This design was run with a modified .lib file in place of the original IHP SG13G2 PDK's. Gate delays, capacitances and power were changed (see the excerpt below), so these are not the results of the original IHP SG13G2. The PDK's .lef, .gds and wire RC files are unchanged.

`config.mk`:
```
export PLATFORM = ihp-sg13g2
export DESIGN_NAME = booth_mac_seq
export DESIGN_NICKNAME = d
export VERILOG_FILES = /design/src/rtl/booth_mac_pkg.sv /design/src/rtl/booth_digit_pp.sv /design/src/rtl/booth_mac_seq.sv
export SDC_FILE = /design/constraint.sdc
export NUM_CORES = 1
export LEC_CHECK = 0
export BUFFER_PORTS_ARGS = -buffer_cell sg13g2_buf_4
export CAP_MARGIN = 20
export CORE_ASPECT_RATIO = 0.9
export CORE_UTILIZATION = 40
export CTS_CLUSTER_SIZE = 4
export DETAILED_ROUTE_END_ITERATION = 7
export GPL_ROUTABILITY_DRIVEN = 0
export LIB_FILES = /design/modified/sg13g2_stdcell_typ_1p20V_25C.lib
export SLEW_MARGIN = 5
export SYNTH_ARGS = -nofsm -noshare
export SYNTH_HDL_FRONTEND = slang
export SYNTH_SLANG_ARGS = --single-unit
```
`constraint.sdc`:
```
create_clock -name clk -period 6.6 [get_ports clk]
set_input_delay 0.99 -clock clk [delete_from_list [all_inputs] [get_ports clk]]
set_output_delay 0.99 -clock clk [all_outputs]
set_load 0.01 [all_outputs]
```
`src/rtl/booth_mac_pkg.sv`:
```
`default_nettype none
// ============================================================================
//  Module   : booth_mac_pkg
//  Purpose  : Shared types and helpers for the sequential radix-4 Booth MAC.
//             Holds the FSM state encoding, the decoded Booth digit and the
//             digit-count function.
//  Revision : 1.0 - initial release
// ============================================================================
package booth_mac_pkg;

    typedef enum logic [1:0] {
        ST_IDLE = 2'd0,
        ST_RUN  = 2'd1,
        ST_DONE = 2'd2
    } state_t;

    // Decoded radix-4 digit: value = (neg ? -1 : 1) * (zero ? 0 : (two ? 2 : 1))
    typedef struct packed {
        logic neg;
        logic two;
        logic zero;
    } booth_digit_t;

    // Number of radix-4 digits needed to cover a multiplier of b_w bits plus
    // one guard bit, so unsigned operands recode correctly as well.
    function automatic int booth_digits(input int b_w);
        return (b_w + 2) / 2;
    endfunction

    function automatic booth_digit_t booth_encode(input logic [2:0] win);
        booth_digit_t d;
        d.neg  = win[2];
        d.two  = (win == 3'b011) || (win == 3'b100);
        d.zero = (win == 3'b000) || (win == 3'b111);
        return d;
    endfunction

endpackage
`default_nettype wire

```
`src/rtl/booth_digit_pp.sv`:
```
`default_nettype none
// ============================================================================
//  Module   : booth_digit_pp
//  Purpose  : Combinational radix-4 Booth encoder/decoder. Turns one 3-bit
//             multiplier window into a partial product of the extended
//             multiplicand, modulo 2^OUT_W.
//  Ports    : i_win   - multiplier window {b[2k+1], b[2k], b[2k-1]}
//             i_a_ext - extended (and pre-shifted) multiplicand
//             o_pp    - partial product, digit * i_a_ext
//  Revision : 1.0 - initial release
// ============================================================================
module booth_digit_pp
    import booth_mac_pkg::*;
#(
    parameter int OUT_W = 24
) (
    input  logic [2:0]       i_win,
    input  logic [OUT_W-1:0] i_a_ext,
    output logic [OUT_W-1:0] o_pp
);

    booth_digit_t     w_dig;
    logic [OUT_W-1:0] w_mag;

    always_comb begin
        w_dig = booth_encode(i_win);
        if (w_dig.zero) begin
            w_mag = '0;
        end else if (w_dig.two) begin
            w_mag = i_a_ext << 1;
        end else begin
            w_mag = i_a_ext;
        end
        o_pp = w_dig.neg ? (~w_mag + 1'b1) : w_mag;
    end

endmodule
`default_nettype wire

```
`src/rtl/booth_mac_seq.sv`:
```
`default_nettype none
// ============================================================================
//  Module   : booth_mac_seq
//  Purpose  : Iterative radix-4 Booth multiply-accumulate,
//             out_res = a*b + addend (mod 2^OUT_W), one digit per cycle.
//             The addend is in_c or the internal accumulator (in_acc=1).
//  Ports    : clk, rst                  - clock, synchronous active-high reset
//             in_valid/in_ready         - operation handshake
//             in_a, in_b, in_c          - multiplicand, multiplier, addend
//             in_sgn                    - 1: two's complement, 0: unsigned
//             in_acc                    - 1: use accumulator as addend
//             out_valid/out_ready       - result handshake
//             out_res                   - result
//  Revision : 1.0 - initial release
// ============================================================================
module booth_mac_seq
    import booth_mac_pkg::*;
#(
    parameter int A_W   = 12,
    parameter int B_W   = 12,
    parameter int C_W   = 23,
    parameter int OUT_W = 24
) (
    input  logic             clk,
    input  logic             rst,
    input  logic             in_valid,
    output logic             in_ready,
    input  logic [A_W-1:0]   in_a,
    input  logic [B_W-1:0]   in_b,
    input  logic [C_W-1:0]   in_c,
    input  logic             in_sgn,
    input  logic             in_acc,
    output logic             out_valid,
    input  logic             out_ready,
    output logic [OUT_W-1:0] out_res
);

    localparam int C_DIGITS  = booth_digits(B_W);
    localparam int C_B_EXT_W = 2 * C_DIGITS;
    localparam int C_CNT_W   = $clog2(C_DIGITS + 1);

    state_t               r_state;
    logic [OUT_W-1:0]     r_a;
    logic [C_B_EXT_W:0]   r_b;      // extended b with the implicit bit -1 at [0]
    logic [OUT_W-1:0]     r_sum;
    logic [OUT_W-1:0]     r_acc;
    logic [C_CNT_W-1:0]   r_cnt;

    logic [OUT_W-1:0]     w_a_ext;
    logic [OUT_W-1:0]     w_c_ext;
    logic [C_B_EXT_W-1:0] w_b_ext;
    logic [OUT_W-1:0]     w_pp;

    // Operand extension; the fill bit is the sign bit only in signed mode.
    generate
        if (OUT_W > A_W) begin : g_a_ext
            assign w_a_ext = {{(OUT_W-A_W){in_sgn & in_a[A_W-1]}}, in_a};
        end else begin : g_a_full
            assign w_a_ext = in_a;
        end
        if (OUT_W > C_W) begin : g_c_ext
            assign w_c_ext = {{(OUT_W-C_W){in_sgn & in_c[C_W-1]}}, in_c};
        end else begin : g_c_full
            assign w_c_ext = in_c;
        end
    endgenerate

    assign w_b_ext = {{(C_B_EXT_W-B_W){in_sgn & in_b[B_W-1]}}, in_b};

    // r_a is pre-shifted by 2k and r_b shifted down by 2k, so the shared
    // generator always sees the current digit's window at r_b[2:0].
    booth_digit_pp #(
        .OUT_W (OUT_W)
    ) u_pp (
        .i_win   (r_b[2:0]),
        .i_a_ext (r_a),
        .o_pp    (w_pp)
    );

    always_ff @(posedge clk) begin
        if (rst) begin
            r_state <= ST_IDLE;
            r_a     <= '0;
            r_b     <= '0;
            r_sum   <= '0;
            r_acc   <= '0;
            r_cnt   <= '0;
        end else begin
            case (r_state)
                ST_IDLE: begin
                    if (in_valid) begin
                        r_a     <= w_a_ext;
                        r_b     <= {w_b_ext, 1'b0};
                        r_sum   <= in_acc ? r_acc : w_c_ext;
                        r_cnt   <= '0;
                        r_state <= ST_RUN;
                    end
                end
                ST_RUN: begin
                    r_sum <= r_sum + w_pp;
                    r_a   <= r_a << 2;
                    r_b   <= r_b >> 2;
                    r_cnt <= r_cnt + 1'b1;
                    if (r_cnt == C_CNT_W'(C_DIGITS - 1)) begin
                        r_state <= ST_DONE;
                    end
                end
                ST_DONE: begin
                    if (out_ready) begin
                        r_acc   <= r_sum;
                        r_state <= ST_IDLE;
                    end
                end
                default: r_state <= ST_IDLE;
            endcase
        end
    end

    assign in_ready  = (r_state == ST_IDLE);
    assign out_valid = (r_state == ST_DONE);
    assign out_res   = r_sum;

endmodule
`default_nettype wire

```
`ihp-sg13g2_excerpts/config.mk`:
```
# Excerpt of ihp-sg13g2/config.mk
# The design's config.mk overrides what is set with ?=.
export DONT_USE_CELLS += \
sg13g2_lgcp_1 \
sg13g2_sighold \
sg13g2_slgcp_1 \
sg13g2_dfrbp_2
export MIN_ROUTING_LAYER    ?= Metal2
export MAX_ROUTING_LAYER    ?= Metal5
```
`ihp-sg13g2_excerpts/tech.lef`:
```
# Excerpt of ihp-sg13g2/lef/sg13g2_tech.lef
LAYER Metal1
  TYPE ROUTING ;
  DIRECTION HORIZONTAL ;
  PITCH 0.42 ;
  WIDTH 0.16 ;
END Metal1
LAYER Metal2
  TYPE ROUTING ;
  DIRECTION VERTICAL ;
  PITCH 0.48 ;
  WIDTH 0.20 ;
END Metal2
LAYER Metal3
  TYPE ROUTING ;
  DIRECTION HORIZONTAL ;
  PITCH 0.42 ;
  WIDTH 0.20 ;
END Metal3
LAYER Metal4
  TYPE ROUTING ;
  DIRECTION VERTICAL ;
  PITCH 0.48 ;
  WIDTH 0.20 ;
END Metal4
LAYER Metal5
  TYPE ROUTING ;
  DIRECTION HORIZONTAL ;
  PITCH 0.42 ;
  WIDTH 0.20 ;
END Metal5
# Excerpt of ihp-sg13g2/lef/sg13g2_stdcell.lef
SITE CoreSite
  CLASS CORE ;
  SIZE 0.48 BY 3.78 ;
END CoreSite
```
`ihp-sg13g2_excerpts/setRC.tcl`:
```
# Excerpt of ihp-sg13g2/setRC.tcl
# Resistance in kohm and capacitance in pF, per um of wire. Final timing uses extracted values instead.
set_layer_rc -layer Metal2 -resistance 2.53519E-03 -capacitance 1.69121E-04
set_layer_rc -layer Metal3 -resistance 1.54329E-03 -capacitance 1.82832E-04
set_layer_rc -layer Metal4 -resistance 6.31424E-04 -capacitance 1.66454E-04
set_layer_rc -layer Metal5 -resistance 6.84051E-04 -capacitance 8.57431E-05
set_wire_rc -signal -resistance 2.07259E-03 -capacitance 1.73072E-04
set_wire_rc -clock -resistance 2.48603E-03 -capacitance 1.44812E-04
```
`ihp-sg13g2_excerpts/modified/cells.lib`:
```
/* modified .lib: these are not the original PDK's values */
/* An excerpt, not the whole library; the values are the modified ones that the flow read. It holds,
   for a selection of cell families, the type with the most instances after synthesis (run 1). Some
   cells of the worst setup path after layout (run 1) are included. Some of that path's arcs have
   their delay table, with only the index points near the path's slews and loads. Where several
   tables fit an arc's edges, the slowest sets its delay; tables that set no delay on this path are
   left out. Further tables are examples, with their first few index points only. Other cells,
   attributes and tables are omitted. */
/* /design/modified/sg13g2_stdcell_typ_1p20V_25C.lib (modified) */
library (sg13g2_stdcell_typ_1p20V_25C) {
  delay_model : table_lookup;
  capacitive_load_unit (1,pf);
  leakage_power_unit : "1pW";
  time_unit : "1ns";
  voltage_unit : "1V";
  nom_voltage : 1.2;
  power_lut_template (POWER_7x7ds1) {
    variable_1 : input_transition_time;
    variable_2 : total_output_net_capacitance;
  }
  lu_table_template (TIMING_DELAY_7x7ds1) {
    variable_1 : input_net_transition;
    variable_2 : total_output_net_capacitance;
  }
  power_lut_template (passive_POWER_7x1ds1) {
    variable_1 : input_transition_time;
  }
  cell (sg13g2_a21o_1) {
    area : 12.7008;
    pin (X) {
      direction : "output";
      function : "((A1*A2)+B1)";
      max_capacitance : 0.3;
      timing () {
        related_pin : "A2";
        timing_sense : positive_unate;
        timing_type : combinational;
        when : "!B1";
        cell_fall (TIMING_DELAY_7x7ds1) {
          index_1 ("0.0966, 0.174");
          index_2 ("0.001, 0.0234");
          values ( \
            "0.148939, 0.222544", \
            "0.173515, 0.248676" \
          );
        }
      }
    }
    pin (A1) {
      direction : "input";
      capacitance : 0.00236429;
    }
    pin (A2) {
      direction : "input";
      capacitance : 0.00244239;
    }
    pin (B1) {
      direction : "input";
      capacitance : 0.00228952;
    }
  }
  cell (sg13g2_a21oi_1) {
    area : 9.072;
    cell_leakage_power : 116.767;
    pin (Y) {
      direction : "output";
      function : "!((A1*A2)+B1)";
      max_capacitance : 0.3;
      internal_power () {
        related_pin : "B1";
        rise_power (POWER_7x7ds1) {
          index_1 ("0.0186, 0.0966");
          index_2 ("0.001, 0.0234");
          values ( \
            "0.00213864, 0.00256534", \
            "0.00208195, 0.00232801" \
          );
        }
      }
    }
    pin (A1) {
      direction : "input";
      capacitance : 0.00262211;
    }
    pin (A2) {
      direction : "input";
      capacitance : 0.00265306;
    }
    pin (B1) {
      direction : "input";
      capacitance : 0.00250411;
    }
  }
  cell (sg13g2_and2_1) {
    area : 9.072;
    cell_leakage_power : 143.114;
    pin (X) {
      direction : "output";
      function : "(A*B)";
      max_capacitance : 0.3;
      timing () {
        related_pin : "A";
        timing_sense : positive_unate;
        timing_type : combinational;
        cell_rise (TIMING_DELAY_7x7ds1) {
          index_1 ("0.0186, 0.0966");
          index_2 ("0.001, 0.0234, 0.039");
          values ( \
            "0.0775681, 0.158046, 0.209178", \
            "0.11523, 0.196847, 0.24789" \
          );
        }
      }
    }
    pin (A) {
      direction : "input";
      capacitance : 0.00226288;
    }
    pin (B) {
      direction : "input";
      capacitance : 0.00225715;
    }
  }
  cell (sg13g2_buf_1) {
    area : 7.2576;
    cell_leakage_power : 159.96;
    pin (X) {
      direction : "output";
      function : "A";
      max_capacitance : 0.3;
      timing () {
        related_pin : "A";
        timing_sense : positive_unate;
        timing_type : combinational;
        cell_rise (TIMING_DELAY_7x7ds1) {
          index_1 ("0.174, 0.3294, 0.6408");
          index_2 ("0.0234, 0.039");
          values ( \
            "0.240798, 0.302224", \
            "0.285813, 0.347122", \
            "0.351101, 0.411885" \
          );
        }
      }
    }
    pin (A) {
      direction : "input";
      capacitance : 0.00208232;
    }
  }
  cell (sg13g2_dfrbpq_1) {
    area : 48.9888;
    cell_leakage_power : 801.51;
    pin (Q) {
      direction : "output";
      function : "IQ";
      max_capacitance : 0.3;
      timing () {
        related_pin : "CLK";
        timing_sense : non_unate;
        timing_type : rising_edge;
        cell_rise (TIMING_DELAY_7x7ds1) {
          index_1 ("0.0186, 0.0966");
          index_2 ("0.001, 0.0234, 0.039");
          values ( \
            "0.134428, 0.190538, 0.22779", \
            "0.166739, 0.223344, 0.260695" \
          );
        }
      }
    }
    pin (CLK) {
      direction : "input";
      capacitance : 0.00227114;
      internal_power () {
        rise_power (passive_POWER_7x1ds1) {
          index_1 ("0.0186, 0.0966");
          values ( \
            "0.0135876, 0.0131124" \
          );
        }
      }
    }
    pin (D) {
      direction : "input";
      capacitance : 0.00116409;
    }
    pin (RESET_B) {
      direction : "input";
      capacitance : 0.00417106;
    }
    ff (IQ,IQN) {
      clear : "RESET_B'";
      clocked_on : "CLK";
      next_state : "D";
    }
  }
  cell (sg13g2_inv_1) {
    area : 5.4432;
    cell_leakage_power : 93.8748;
    pin (Y) {
      direction : "output";
      function : "!(A)";
      max_capacitance : 0.3;
      timing () {
        related_pin : "A";
        timing_sense : negative_unate;
        timing_type : combinational;
        cell_rise (TIMING_DELAY_7x7ds1) {
          index_1 ("0.0186, 0.0966");
          index_2 ("0.001, 0.0234, 0.039");
          values ( \
            "0.0170687, 0.0704644, 0.106354", \
            "0.0330617, 0.105725, 0.143044" \
          );
        }
      }
    }
    pin (A) {
      direction : "input";
      capacitance : 0.00212191;
    }
  }
  cell (sg13g2_mux2_1) {
    area : 18.144;
    cell_leakage_power : 261.119;
    pin (X) {
      direction : "output";
      function : "(!S*A0)+(S*A1)";
      max_capacitance : 0.3;
      timing () {
        related_pin : "S";
        timing_sense : negative_unate;
        timing_type : combinational;
        when : "(A0 * !A1)";
        cell_fall (TIMING_DELAY_7x7ds1) {
          index_1 ("0.174, 0.3294, 0.6408");
          index_2 ("0.001, 0.0234, 0.039");
          values ( \
            "0.295697, 0.396504, 0.452193", \
            "0.342386, 0.443337, 0.498873", \
            "0.410678, 0.511666, 0.567347" \
          );
        }
      }
    }
    pin (A0) {
      direction : "input";
      capacitance : 0.00280836;
    }
    pin (A1) {
      direction : "input";
      capacitance : 0.00291346;
    }
    pin (S) {
      direction : "input";
      capacitance : 0.00510081;
    }
  }
  cell (sg13g2_nand2_1) {
    area : 7.2576;
    cell_leakage_power : 76.3709;
    pin (Y) {
      direction : "output";
      function : "!(A*B)";
      max_capacitance : 0.3;
      internal_power () {
        related_pin : "B";
        rise_power (POWER_7x7ds1) {
          index_1 ("0.0186, 0.0966, 0.174");
          index_2 ("0.001, 0.0234, 0.039");
          values ( \
            "0.00316495, 0.00340433, 0.00336428", \
            "0.00291743, 0.00318346, 0.00319189", \
            "0.00310619, 0.0030834, 0.00314361" \
          );
        }
      }
    }
    pin (A) {
      direction : "input";
      capacitance : 0.00219331;
    }
    pin (B) {
      direction : "input";
      capacitance : 0.00226337;
    }
  }
  cell (sg13g2_nand3_1) {
    area : 9.072;
    pin (Y) {
      direction : "output";
      function : "!(A*B*C)";
      max_capacitance : 0.3;
      timing () {
        related_pin : "C";
        timing_sense : negative_unate;
        timing_type : combinational;
        cell_fall (TIMING_DELAY_7x7ds1) {
          index_1 ("0.174, 0.3294");
          index_2 ("0.001, 0.0234, 0.039");
          values ( \
            "0.141842, 0.35526, 0.489676", \
            "0.175014, 0.419509, 0.561668" \
          );
        }
      }
    }
    pin (A) {
      direction : "input";
      capacitance : 0.00218863;
    }
    pin (B) {
      direction : "input";
      capacitance : 0.00228721;
    }
    pin (C) {
      direction : "input";
      capacitance : 0.00226417;
    }
  }
  cell (sg13g2_nor2_1) {
    area : 7.2576;
    cell_leakage_power : 150.921;
    pin (Y) {
      direction : "output";
      function : "!(A+B)";
      max_capacitance : 0.3;
      timing () {
        related_pin : "B";
        timing_sense : negative_unate;
        timing_type : combinational;
        cell_rise (TIMING_DELAY_7x7ds1) {
          index_1 ("0.0966, 0.174, 0.3294");
          index_2 ("0.001, 0.0234, 0.039");
          values ( \
            "0.0863111, 0.300718, 0.434204", \
            "0.104598, 0.349945, 0.485335", \
            "0.129554, 0.436402, 0.58579" \
          );
        }
      }
    }
    pin (A) {
      direction : "input";
      capacitance : 0.00279743;
    }
    pin (B) {
      direction : "input";
      capacitance : 0.00268554;
    }
  }
  cell (sg13g2_o21ai_1) {
    area : 9.072;
    cell_leakage_power : 151.968;
    pin (Y) {
      direction : "output";
      function : "!((A1+A2)*B1)";
      max_capacitance : 0.3;
      timing () {
        related_pin : "A1";
        timing_sense : negative_unate;
        timing_type : combinational;
        cell_fall (TIMING_DELAY_7x7ds1) {
          index_1 ("0.0966, 0.174, 0.3294");
          index_2 ("0.001, 0.0234");
          values ( \
            "0.112015, 0.270129", \
            "0.137526, 0.315636", \
            "0.170549, 0.38946" \
          );
        }
      }
    }
    pin (A1) {
      direction : "input";
      capacitance : 0.0023938;
    }
    pin (A2) {
      direction : "input";
      capacitance : 0.00237183;
    }
    pin (B1) {
      direction : "input";
      capacitance : 0.00227884;
    }
  }
  cell (sg13g2_or2_1) {
    area : 9.072;
    cell_leakage_power : 149.363;
    pin (X) {
      direction : "output";
      function : "(A+B)";
      max_capacitance : 0.3;
      timing () {
        related_pin : "A";
        timing_sense : positive_unate;
        timing_type : combinational;
        cell_rise (TIMING_DELAY_7x7ds1) {
          index_1 ("0.0186, 0.0966, 0.174");
          index_2 ("0.001, 0.0234");
          values ( \
            "0.0704584, 0.152926", \
            "0.116913, 0.200035", \
            "0.146871, 0.23108" \
          );
        }
      }
    }
    pin (A) {
      direction : "input";
      capacitance : 0.00167875;
    }
    pin (B) {
      direction : "input";
      capacitance : 0.00156204;
    }
  }
  cell (sg13g2_tiehi) {
    area : 7.2576;
    cell_leakage_power : 71.4213;
    pin (L_HI) {
      direction : "output";
      function : "1";
    }
  }
  cell (sg13g2_xnor2_1) {
    area : 14.5152;
    cell_leakage_power : 175.29;
    pin (Y) {
      direction : "output";
      function : "!(A^B)";
      max_capacitance : 0.3;
    }
    pin (A) {
      direction : "input";
      capacitance : 0.00393525;
    }
    pin (B) {
      direction : "input";
      capacitance : 0.00356182;
    }
  }
  cell (sg13g2_xor2_1) {
    area : 14.5152;
    pin (X) {
      direction : "output";
      function : "(A^B)";
      max_capacitance : 0.3;
      timing () {
        related_pin : "B";
        timing_sense : positive_unate;
        timing_type : combinational;
        when : "!A";
        cell_rise (TIMING_DELAY_7x7ds1) {
          index_1 ("0.0186, 0.0966, 0.174");
          index_2 ("0.0234, 0.039, 0.0648");
          values ( \
            "0.170811, 0.245462, 0.369895", \
            "0.198942, 0.274226, 0.398973", \
            "0.216891, 0.292165, 0.416903" \
          );
        }
      }
    }
    pin (A) {
      direction : "input";
      capacitance : 0.00402169;
    }
    pin (B) {
      direction : "input";
      capacitance : 0.00359493;
    }
  }
}
```
(results with the modified .lib)
* Yosys cells after proc, flatten, opt, wreduce, memory -nomap -nowiden
Index checks and enable logic that the tools add are counted.
** Operators by class
- $add $sub $neg :: 3
- Multiply operators :: 0
- Divide/modulo/power cells :: 0
- Magnitude comparators :: 0
- Eq/ne operators :: 9
- Shifts and indexed selects :: 0
- Mux-type cells :: 16
- Bitwise operators :: 4
- Reduce and logical (&&, ||, !) cells :: 8
** Operator list (number)
- 24-bit 2-to-1 mux :: 6
- 24-bit one-hot mux with 2 select lines :: 2
- 15-bit one-hot mux with 2 select lines :: 1
- 24-bit by 1-bit adder with 24-bit output, second input constant :: 1
- 24-bit adder :: 1
- 24-bit inverter :: 1
- 15-bit 2-to-1 mux :: 1
- 3-bit equality test, second input constant :: 3
- 2-bit 2-to-1 mux :: 3
- 2-bit one-hot mux with 3 select lines :: 1
- 3-bit one-hot mux with 2 select lines :: 1
- 2-bit inequality test, second input constant :: 2
- 2-bit AND reduction :: 2
- 3-bit by 1-bit adder with 3-bit output, second input constant :: 1
- 1-bit AND :: 3
- 3-bit by 2-bit equality test with 1-bit output, second input constant :: 1
- 3-bit logical NOT :: 1
- 3-bit 2-to-1 mux :: 1
- 3-bit AND reduction :: 1
- 2-bit by 1-bit equality test with 1-bit output, second input constant :: 1
- 2-bit equality test, second input constant :: 1
- 2-bit logical NOT :: 1
- 1-bit logical OR :: 2
- 2-bit by 1-bit inequality test with 1-bit output, second input constant :: 1
- 2-bit nonzero test :: 1
** Word-level totals
- Bits in registers :: 92
- Bits in latches :: 0
- Memory bits (writable) :: 0
- ROM bits :: 0
- Bits of input ports :: 53
- Memories kept :: 0

* Depth between registers and ports, before layout
Gate-level depths: netlist (run 1).
- Depth in word-level cells :: 9
- Mapped depth :: 21
- Mapped depth without buffers :: 15

* Modules after synthesis
A second synthesis (run 1) with hierarchy kept.
** Second synthesis, totals
- Cell total of the unflattened synthesis :: 1034
- Area total of the unflattened synthesis :: 13368.9 um^2
** By module, submodules not included
- booth_mac_seq :: times used 1, cells an instance 761, area each 10553.8 um^2
- booth_digit_pp :: times used 1, cells an instance 273, area each 2815.1 um^2

* Least setup slack after synthesis (run 1)
Ideal clock, no wire load.
- Kind :: reg-to-reg
- From :: register r_b[0]
- To :: register r_sum[23], in the netlist out_res[23]
- Setup time :: 0.106 ns
- Data arrival time :: 3.296 ns
- Slack :: 3.198 ns
- Cell stages (with the launch flop) :: 19
- Cells stage by stage :: dfrbpq_1 > buf_8 > xor2_1 > mux2_1 > o21ai_1 > buf_2 > and4_1 > buf_8 > mux2_1 > nor4_2 > nand3_1 > nor3_2 > nor3_1 > o21ai_1 > nor3_2 > o21ai_1 > nand3_1 > and3_1 > or3_1
** On the way
- Longest elaborated chain between the ends :: 9
- Elaborated cells between the ends (all ways) :: 13
- Classes of those cells :: 2 x add/sub; 3 x eq/ne; 4 x mux; 1 x bitwise; 3 x reduce/logical
** RTL lines
- from (decl) :: line booth_mac_seq.sv:44 : logic [C_B_EXT_W:0] r_b;
- from (signal assigned) :: line booth_mac_seq.sv:93 : r_b <= {w_b_ext, 1'b0};
- from (signal assigned) :: line booth_mac_seq.sv:102 : r_b <= r_b >> 2;
- 3-bit by 2-bit equality test with 1-bit output / 3-bit equality test (equally long branches) :: line booth_mac_pkg.sv:33 : d.two = (win == 3'b011) || (win == 3'b100);
- 1-bit logical OR :: line booth_mac_pkg.sv:33
- 24-bit 2-to-1 mux :: line booth_digit_pp.sv:29 : end else if (w_dig.two) begin
- 24-bit 2-to-1 mux (*) :: line booth_digit_pp.sv:27 : if (w_dig.zero) begin
- 24-bit inverter :: line booth_digit_pp.sv:34 : o_pp = w_dig.neg ? (~w_mag + 1'b1) : w_mag;
- 24-bit by 1-bit adder with 24-bit output :: line booth_digit_pp.sv:34
- 24-bit 2-to-1 mux (*) :: line booth_digit_pp.sv:34
- 24-bit adder (*) :: line booth_mac_seq.sv:100 : r_sum <= r_sum + w_pp;
- 24-bit one-hot mux with 2 select lines (*) :: line booth_mac_seq.sv:89 : case (r_state)
- to (signal assigned) :: line booth_mac_seq.sv:94 : r_sum <= in_acc ? r_acc : w_c_ext;
- to (signal assigned) :: line booth_mac_seq.sv:100
- to (decl) :: line booth_mac_seq.sv:45 : logic [OUT_W-1:0] r_sum;
Every way passes the cells marked *; elsewhere a longest branch is shown, timed or not.
A chain may end at the register's enable or synchronous reset.

* Final worst setup path (run 1)
- From :: register r_b[1]
- To :: register r_sum[19], in the netlist out_res[19]
The elaborated chain is that of the path after synthesis.

* Use of the excerpt's cells after synthesis (run 1)
** Cells by type
- nand2_1 :: number 170, area 1233.8 um^2
- a21oi_1 :: number 150, area 1360.8 um^2
- o21ai_1 :: number 99, area 898.1 um^2
- buf_1 :: number 98, area 711.2 um^2
- dfrbpq_1 :: number 91, area 4458.0 um^2
- nor2_1 :: number 83, area 602.4 um^2
- nand3_1 :: number 51, area 462.7 um^2
- a21o_1 :: number 39, area 495.3 um^2
- xnor2_1 :: number 34, area 493.5 um^2
- inv_1 :: number 32, area 174.2 um^2
- mux2_1 :: number 23, area 417.3 um^2
- and2_1 :: number 22, area 199.6 um^2
- xor2_1 :: number 14, area 203.2 um^2
- or2_1 :: number 7, area 63.5 um^2
- tiehi :: number 1, area 7.3 um^2
- types not in the excerpt (21) :: number 237, area 2783.8 um^2
- all cells :: number 1151, area 14564.7 um^2

* Worst setup path after layout (run 1), arc by arc
Loads are pin plus wire capacitance. Wire resistance can move a delay away from a plain table lookup.
** Launch
- Kind :: reg-to-reg
- Clock arrival at the launching flip-flop :: 0.4283 ns
** Arcs
- dfrbpq_1 :: pins CLK->Q, edges rise->rise, input wire delay 0.0000 ns, input transition 0.0466 ns, load capacitance 0.0293 pF, arc delay 0.2161 ns
- xor2_1 :: pins B->X, edges rise->rise, input wire delay 0.0002 ns, input transition 0.1070 ns, load capacitance 0.0469 pF, arc delay 0.3137 ns
- buf_1 :: pins A->X, edges rise->rise, input wire delay 0.0006 ns, input transition 0.3395 ns, load capacitance 0.0352 pF, arc delay 0.3340 ns
- mux2_1 :: pins S->X, edges rise->fall, input wire delay 0.0005 ns, input transition 0.2119 ns, load capacitance 0.0065 pF, arc delay 0.3318 ns
- o21ai_1 :: pins A2->Y, edges fall->rise, input wire delay 0.0000 ns, input transition 0.0674 ns, load capacitance 0.0167 pF, arc delay 0.2908 ns
- nand4_1 :: pins A->Y, edges rise->fall, input wire delay 0.0002 ns, input transition 0.2978 ns, load capacitance 0.0145 pF, arc delay 0.3685 ns
- buf_1 :: pins A->X, edges fall->fall, input wire delay 0.0002 ns, input transition 0.3174 ns, load capacitance 0.0342 pF, arc delay 0.3046 ns
- buf_1 :: pins A->X, edges fall->fall, input wire delay 0.0011 ns, input transition 0.1608 ns, load capacitance 0.0182 pF, arc delay 0.2063 ns
- o21ai_1 :: pins A1->Y, edges fall->rise, input wire delay 0.0001 ns, input transition 0.0944 ns, load capacitance 0.0164 pF, arc delay 0.3134 ns
- mux2_1 :: pins S->X, edges rise->fall, input wire delay 0.0001 ns, input transition 0.3501 ns, load capacitance 0.0062 pF, arc delay 0.3702 ns
- a21oi_1 :: pins A2->Y, edges fall->rise, input wire delay 0.0001 ns, input transition 0.0695 ns, load capacitance 0.0071 pF, arc delay 0.1245 ns
- o21ai_1 :: pins A1->Y, edges rise->fall, input wire delay 0.0001 ns, input transition 0.1003 ns, load capacitance 0.0072 pF, arc delay 0.1573 ns
- nor2_1 :: pins B->Y, edges fall->rise, input wire delay 0.0001 ns, input transition 0.1016 ns, load capacitance 0.0031 pF, arc delay 0.1077 ns
- a221oi_1 :: pins B1->Y, edges rise->fall, input wire delay 0.0000 ns, input transition 0.0892 ns, load capacitance 0.0152 pF, arc delay 0.1586 ns
- o21ai_1 :: pins A2->Y, edges fall->rise, input wire delay 0.0002 ns, input transition 0.1541 ns, load capacitance 0.0140 pF, arc delay 0.3129 ns
- nand3_1 :: pins C->Y, edges rise->fall, input wire delay 0.0001 ns, input transition 0.2746 ns, load capacitance 0.0063 pF, arc delay 0.2189 ns
- a21o_1 :: pins A2->X, edges fall->fall, input wire delay 0.0001 ns, input transition 0.1348 ns, load capacitance 0.0131 pF, arc delay 0.2011 ns
- o21ai_1 :: pins B1->Y, edges fall->rise, input wire delay 0.0000 ns, input transition 0.0644 ns, load capacitance 0.0064 pF, arc delay 0.0944 ns
- nand4_1 :: pins C->Y, edges rise->fall, input wire delay 0.0001 ns, input transition 0.1649 ns, load capacitance 0.0021 pF, arc delay 0.1848 ns
** End of the path
- Data arrival time :: 5.0419 ns
- Required time :: 6.9146 ns
- Slack :: 1.8728 ns

(results with the modified .lib)
==> flow_summary.json, run 1 <==
{
  "status": "finished with violations",
  "violations": "fanout limit",
  "syn_to_final_growth_pct": 15.8,
  "routed-wl-metal3_um": 16400,
  "cts.clk_slew.worst_paths_ns": 0.05,
  "wl_metal2_um": 16100,
  "r2r_slack_ns": 1.87,
  "grt_use_metal3_pct": 15.6,
  "tightestPinTransition_ns": 0.660,
  "via_count": 8349,
  "worstReg2RegStart": "r_b[1]",
  "rows": 47,
  "dpl_cell_area_um2": 16100,
  "ir_drop_v": 0.00213,
  "drive_gt1_share_pct": 8.44,
  "cts_resized": 0,
  "clock_skew_ns": 0.0105,
  "ys_seq_elements": 91,
  "yosysSeqAreaShare_pct": 30.6,
  "grt_pass1_vias": 8496,
  "busiest_layer": "Metal2",
  "syn-instance-count": 1151,
  "postCtsSetupBuffers": 0,
  "min_to": "r_acc[23]",
  "core_um2": 35600,
  "setup_ws_ns": 1.87,
  "nNetsFinal": 1377,
  "grtUsageTotal_pct": 8.71,
  "cts_buffers": 17,
  "die_w_um": 236,
  "overflow": 0,
  "max_freq_mhz": 212,
  "crit_required_ns": 6.91,
  "clock_sinks": 91,
  "place_hpwl_um": 26800,
  "cp_max_fo": 8,
  "taps": 0,
  "rsz0062_at_grt": "false",
  "grt_start_max_net_pins": 17,
  "worst_r2r_endpoint": "out_res[19]",
  "ant_nets": 0,
  "slew_headroom_pct": 73.7,
  "period_share_pct": 71.6,
  "dieArea_um2": 51000,
  "p_total_mw": 2.06,
  "cts-root-buf": "buf_8",
  "synth_warnings": 1,
  "drtIter0Drc": 413,
  "ff2ff_path_depth": 18,
  "ys.flop_type": "dfrbpq_1",
  "fanout_violations": 1,
  "worstHoldStart": "r_acc[23]",
  "die_y_um": 216,
  "final_area_um2": 16900,
  "finalCriticalPeriod_ns": 4.73,
  "h-tree-depth": 4,
  "pwr_density_cell_nw_per_um2": 122,
  "first_pass_iters": 5,
  "holdPathStages": 2,
  "finalSetupTns_ns": 0,
  "slew_violations": 0,
  "io_pins": 79,
  "start_util_pct": 40.9,
  "hold_class": "reg2reg",
  "via_per_inst": 6.29,
  "finalSetupViolCount": 0,
  "nFillCells": 2238,
  "synth_cell_type_count": 36,
  "drc": 0,
  "maxCapViolCount": 0,
  "portBuffers": 78,
  "metal4_wirelength_um": 1050,
  "startpoint_type": "register",
  "hold_violations": 0,
  "syn_avg_cell_area_um2": 12.7,
  "arrival_ns": 5.04,
  "antennaDiodeCount": 0,
  "grt_use_metal2_pct": 19.4,
  "cts_hold_buf": 0,
  "p_leak_nw": 1540,
  "grt_util_metal4_pct": 0.150,
  "grt_antenna_before_repair": 0,
  "critPathKind": "reg2reg",
  "preCtsSetupSlack_ns": 2.04,
  "clock_latency_ns": 0.44,
  "cts_tree": "built",
  "wl_um": 33500,
  "cts_buffer_depth": 2,
  "critPathCaptureType": "register",
  "wl_per_cell_um": 25.2,
  "grt_pass1_wl_um": 53400,
  "netlist_area_um2": 14600
}
-- layout by cell type, fill, tap and decap left out, types with 34 or more instances in the layout --
cell type,Yosys,layout
tiehi,1,91
buf_4,4,78
o21ai_1,99,99
nand2_1,170,170
nand3_1,51,51
dfrbpq_1,91,91
nor2_1,83,83
a21oi_1,150,150
xnor2_1,34,34
a21o_1,39,39
a22oi_1,35,35
buf_1,98,111
-- kinds of logic (layout without fill, tap and decap cells) --
| group | count (synthesis) | after routing | synth area share, % |
|---|---|---|---|
| AO/OA/AOI/OAI | 354 | 354 | 24.6 |
| XOR/XNOR | 48 | 48 | 4.78 |
| buffers and inverters | 159 | 245 | 8.77 |
| flip-flops | 91 | 91 | 30.6 |
| multiplexers | 23 | 23 | 2.87 |
| other | 1 | 91 | 0.0498 |
| AND/OR/NAND/NOR | 475 | 475 | 28.3 |
-- Yosys cell counts (all sizes together) (22+ instances only) --
cell	count	area share, %
nand4	22	1.6
o21ai	99	6.2
nor2	84	4.2
a221oi	31	3.1
a22oi	35	2.6
inv	33	1.2
a21oi	150	9.3
dfrbpq	91	31
nand3	51	3.2
a21o	39	3.4
nand2b	26	1.6
xnor2	34	3.4
mux2	23	2.9
nor3	23	1.6
and2	22	1.4
buf	126	7.5
nand2	171	8.5
-- stage by stage --
stage	cells	hold WS [ns]	utilization [%]
finish	1327	0.289	47.3
global route	1327	0.307	47.3
CTS	1327	0.290	47.3
detailed placement	1305	0.280	45.1
global placement	1305	0.272	45.1
floorplan	1241	0.259	-
-- cell type report --
| class | instances | area (µm²) | area share (%) |
|---|---|---|---|
| Inverter | 33 | 181 | 1.08 |
| Timing Repair Buffer | 190 | 1950 | 11.5 |
| Clock buffer | 22 | 795 | 4.71 |
| Sequential cell | 91 | 4460 | 26.4 |
| Multi-Input combinational cell | 900 | 8820 | 52.3 |
| Tie cell | 91 | 660 | 3.92 |
-- worst max path at each step --
stage | from | endpoint | cells after the start
floorplan | r_b[0] | out_res[23] | 18
global placement | r_b[1] | out_res[18] | 18
detailed placement | r_b[1] | out_res[19] | 18
CTS | r_b[1] | out_res[19] | 18
global route | r_b[1] | out_res[19] | 18
finish | r_b[1] | out_res[19] | 18
-- routing by layer --
metal	up-vias	part of all wire [%]
Metal1	4328	-
Metal2	3846	48
Metal3	173	49
Metal4	2	3.1
Metal5	-	0.072
-- where the power goes --
group          total (mW)  switching (mW)  internal [mW]
registers           0.983          0.0248          0.958
logic               0.340           0.164          0.176
clock network       0.735           0.169          0.565
total                2.06           0.357           1.70
-- critical path, cell delays in order, from the launching register on --
cell and delay, ns:
dfrbpq_1 0.22, xor2_1 0.31, buf_1 0.33, mux2_1 0.33, o21ai_1 0.29, nand4_1 0.37
buf_1 0.30, buf_1 0.21, o21ai_1 0.31, mux2_1 0.37, a21oi_1 0.12, o21ai_1 0.16
nor2_1 0.11, a221oi_1 0.16, o21ai_1 0.31, nand3_1 0.22, a21o_1 0.20, o21ai_1 0.09
nand4_1 0.18
-- state kept, by name, summed over array words and instances, names as in the netlist --
signal and count:
out_res 24, r_a 24, r_acc 24, r_b 14, r_cnt 3, r_state 2
No activity file was read; power rests on OpenSTA's default activity.
==> run 2, diff against run 1 <==
Settings changed: ABC_AREA from default to 1.
Clock period 6.6 ns to 4.65 ns, I/O delays scaled along.
(results with the modified .lib)
==> flow_summary.json, run 2 <==
{
  "drtIter0Drc": 214,
  "slew_violations": 0,
  "status": "finished with violations",
  "clock_sinks": 91,
  "die_w_um": 212,
  "critPathLaunch": "r_b[1]",
  "worstHoldStart": "r_acc[19]",
  "place_hpwl_um": 18100,
  "first_pass_iters": 4,
  "syn-instance-count": 879,
  "syn_avg_cell_area_um2": 12.9,
  "cts_buffer_depth": 2,
  "critPathCaptureType": "register",
  "portBuffers": 78,
  "start_util_pct": 41.3,
  "cts_tree": "built",
  "wl_per_cell_um": 20.4,
  "slew_headroom_pct": 85.6,
  "cts_hold_buf": 0,
  "final_common_cell": "a21oi_1",
  "nNetsFinal": 1141,
  "ir_drop_v": 0.00259,
  "synth_comb_area_leader": "compound AO/OA/AOI/OAI gates",
  "core_um2": 27400,
  "dieArea_um2": 41300,
  "synth-xor-area-share_pct": 4.24,
  "rows": 41,
  "cpPeakStageDelay_ns": 0.24,
  "fanout_violations": 1,
  "yosysSeqAreaShare_pct": 39.4,
  "ys.flop_type": "dfrbpq_1",
  "cts-root-buf": "buf_8",
  "cp_max_fo": 8,
  "overflow": 0,
  "ys_seq_elements": 91,
  "synth_top_area_share_pct": 39.4,
  "synth_mux_area_share_pct": 0,
  "seqCellArea_um2": 4460,
  "cts.clk_slew.worst_paths_ns": 0.05,
  "synthSimpleGateAreaFrac_pct": 13.6,
  "cts_buffers": 17,
  "worstReg2RegStart": "r_b[1]",
  "finalSetupTns_ns": 0,
  "yosysTopAreaCell": "dfrbpq_1",
  "syn_to_final_growth_pct": 23.0,
  "maxCapViolCount": 0,
  "grt_antenna_before_repair": 0,
  "h-tree-depth": 4,
  "netlist_area_um2": 11300,
  "grt_pass1_vias": 5856,
  "period_share_pct": 87.9,
  "multi_input_area_um2": 5480,
  "drive_gt1_share_pct": 12.5,
  "drc": 0,
  "rsz0062_at_grt": "false",
  "grt_start_max_net_pins": 17,
  "yosysMostFrequentCell": "a21oi_1",
  "hold_class": "reg2reg",
  "die_y_um": 195,
  "grtUsageTotal_pct": 7.33,
  "yosys-top-cells-area": "dfrbpq_1, a21oi_1, o21ai_1",
  "finalCriticalPeriod_ns": 4.09,
  "crit_required_ns": 4.98,
  "cts_resized": 0,
  "synth_cell_type_count": 31,
  "synthTopCellsByCount": "a21oi_1, inv_1, o21ai_1",
  "postCtsSetupBuffers": 0,
  "grt_pass1_wl_um": 35500,
  "taps": 0,
  "via_per_inst": 5.37,
  "clock_latency_ns": 0.43,
  "violations": "fanout limit",
  "antennaDiodeCount": 0,
  "via_count": 5863,
  "critPathKind": "reg2reg",
  "ant_nets": 0,
  "p_leak_nw": 1150,
  "synth_warnings": 1,
  "hold_violations": 0,
  "io_pins": 79,
  "clock_skew_ns": 0.0120,
  "wl_um": 22300,
  "crit_path_top_delay_cell": "buf_1",
  "arrival_ns": 4.42,
  "synth_compound_area_share_pct": 30.7,
  "finalSetupViolCount": 0,
  "startpoint_type": "register",
  "pwr_density_cell_nw_per_um2": 237,
  "max_freq_mhz": 245,
  "nFillCells": 1651,
  "final_cell_mix": "a21oi_1, inv_1, o21ai_1",
  "tightestPinTransition_ns": 0.361,
  "fin_util_pct": 50.8
}
[run 2: cells by family after synthesis]
logic type | count (synthesis)
xor gates and xnor gates | 33
and+or+nand+nor | 190
buffers and inverters | 203
AOI/OAI and AO/OA | 361
other | 1
DFF | 91
[run 2: cell type report]
class | count | area share [%]
clock buffers | 22 | 5.71
inverters | 151 | 6.05
multi-input cells | 584 | 39.4
flip-flops and latches | 91 | 32.1
tie cells | 91 | 4.75
repair buffers | 152 | 12.0
[run 2: worst paths after layout]
kind / end / slack (ns) / cells past startpoint
setup reg to reg: out_res[23] / 0.56 / 34
hold reg to reg: r_acc[19] / 0.25 / 2
setup / recovery: out_res[23] / 0.56 / 34
hold / removal: r_acc[19] / 0.25 / 2
[run 2: through the flow]
stage / setup WS, ns / area, µm² / power (mW) / hold slack (ns) / std cells
4_1_cts: 0.635 / 13900 / 3.32 / 0.259 / 1091
3_5_place_dp: 0.648 / 13100 / 2.29 / 0.247 / 1069
5_1_grt: 0.212 / 13900 / 3.45 / 0.270 / 1091
6_report: 0.561 / 13900 / 3.30 / 0.255 / 1091
3_3_place_gp: 0.864 / 13100 / 2.28 / 0.244 / 1069
2_1_floorplan: 1.33 / 12000 / 2.08 / 0.232 / 969
[run 2: worst max-delay path, delay by kind of cell, from the launching register on]
family | cells | cell delay (ns)
AO/OA/AOI/OAI | 11 | 1.40
XOR/XNOR | 3 | 0.31
buffers and inverters | 5 | 0.41
flip-flops | 1 | 0.20
AND/OR/NAND/NOR | 15 | 1.70
[run 2: routing by layer]
layer | vias to the layer above | GRT usage, % | routed length [µm] | part of all wire (%)
Metal1 | 3301 | - | - | -
Metal2 | 2498 | 16.6 | 11200 | 50
Metal3 | 64 | 12.8 | 10700 | 48
Metal4 | 0 | 0.137 | 372 | 1.7
Metal5 | - | 0 | 0 | 0
[run 2: power by group]
group | switching (mW) | total, mW | internal [mW]
registers | 0.0504 | 1.51 | 1.46
clock network | 0.222 | 1.02 | 0.802
logic | 0.384 | 0.761 | 0.377
total | 0.657 | 3.30 | 2.64
==> run 3, diff against run 2 <==
Settings changed: REMOVE_ABC_BUFFERS from default to 1.
(results with the modified .lib)
==> flow_summary.json, run 3 (synthesis results as in run 2) <==
{
  "status": "finished with violations",
  "violations": "fanout limit",
  "finalCriticalPeriod_ns": 4.01,
  "dieArea_um2": 41300,
  "startpoint_type": "register",
  "clock_skew_ns": 0.00799,
  "cts_tree": "built",
  "via_count": 5890,
  "period_share_pct": 86.3,
  "core_um2": 27400,
  "finalSetupViolCount": 0,
  "die_y_um": 195,
  "hold_class": "reg2reg",
  "arrival_ns": 4.33,
  "h-tree-depth": 4,
  "final_common_cell": "a21oi_1",
  "io_pins": 79,
  "rows": 41,
  "crit_buf_inv": 5,
  "cp_max_fo": 8,
  "finalSetupTns_ns": 0,
  "final_cell_mix": "a21oi_1, inv_1, o21ai_1",
  "grt_pass1_vias": 5999,
  "die_w_um": 212,
  "grt_start_max_net_pins": 17,
  "slew_violations": 0,
  "cts_buffer_depth": 2,
  "syn_to_final_growth_pct": 22.9,
  "cts-root-buf": "buf_8",
  "place_hpwl_um": 17600,
  "rsz0062_at_grt": "false",
  "overflow": 0,
  "clock_latency_ns": 0.43,
  "final_area_um2": 13900,
  "ir_drop_v": 0.00841,
  "crit_required_ns": 4.97,
  "p_leak_nw": 1140,
  "taps": 0,
  "via_per_inst": 5.41,
  "fanout_violations": 1,
  "grt_antenna_before_repair": 0,
  "hold_violations": 0,
  "dpl_cell_area_um2": 13100,
  "ant_nets": 0,
  "tightestPinTransition_ns": 0.478,
  "nNetsFinal": 1139,
  "cts.clk_slew.worst_paths_ns": 0.04,
  "drc": 0,
  "postCtsSetupBuffers": 0,
  "portBuffers": 78,
  "critPathKind": "reg2reg",
  "slew_headroom_pct": 81.0,
  "drtIter0Drc": 180,
  "cts_hold_buf": 0,
  "first_pass_iters": 4,
  "wl_per_cell_um": 20.4,
  "cts_buffers": 17,
  "maxCapViolCount": 0,
  "clock_sinks": 91,
  "max_freq_mhz": 249,
  "start_util_pct": 41.3,
  "drive_gt1_share_pct": 12.5,
  "crit_family": "simple AND/OR/NAND/NOR gates",
  "crit_path_top_delay_cell": "buf_1",
  "critPathCaptureType": "register",
  "cpPeakStageDelay_ns": 0.23,
  "wl_um": 22200,
  "antennaDiodeCount": 0,
  "grtUsageTotal_pct": 7.33,
  "pwr_density_cell_nw_per_um2": 238,
  "cts_resized": 0,
  "grt_pass1_wl_um": 35800
}
==> run 3: cell count changes in the layout (fill, tap and decap cells not counted), sizes merged <==
| cell | change |
|---|---|
| buf | -2 |
==> run 3: worst paths after layout <==
check | from | to | slack (ns) | cells past startpoint
worst min register to register | r_acc[4] | r_acc[4] | 0.26 | 2
worst max register to register | r_b[2] | out_res[23] | 0.64 | 34
worst max-delay path | r_b[2] | out_res[23] | 0.64 | 34
worst min-delay path | r_acc[4] | r_acc[4] | 0.26 | 2
==> run 3: tightest hold or removal path: cells and delay by family (launching register included) <==
| kind | cells | cell delay (ns) |
|---|---|---|
| compound gates | 1 | 0.05 |
| buf+inv | 1 | 0.03 |
| flops | 1 | 0.15 |
==> run 3: routing by layer <==
metal	GRT usage (%)	routed length, µm
Metal2	16.4	11300
Metal4	0.0948	226
Metal3	13.1	10600
Metal5	0	22
==> run 3: cell type report <==
class | instances | area, µm²
Fill cell | 1656 | 13500
Multi-Input combinational cell | 584 | 5480
Sequential cell | 91 | 4460
Timing Repair Buffer | 150 | 1650
Inverter | 151 | 842
Clock buffer | 22 | 795
Tie cell | 91 | 660
==> run 3: per-stage QoR <==
step | power, mW | setup slack (ns) | std cells | utilization [%] | hold WS [ns]
finish | 3.30 | 0.638 | 1089 | 50.7 | 0.256
floorplan | 2.03 | 0.954 | 917 | - | 0.234
global route | 3.45 | 0.193 | 1089 | 50.7 | 0.270
CTS | 3.32 | 0.680 | 1089 | 50.7 | 0.258
global placement | 2.28 | 0.816 | 1067 | 47.8 | 0.243
detailed placement | 2.29 | 0.694 | 1067 | 47.8 | 0.247
==> run 3: report_power, final <==
group          switching (mW)  internal (mW)
combinational           0.387          0.376
sequential             0.0481           1.46
clock                   0.228          0.801
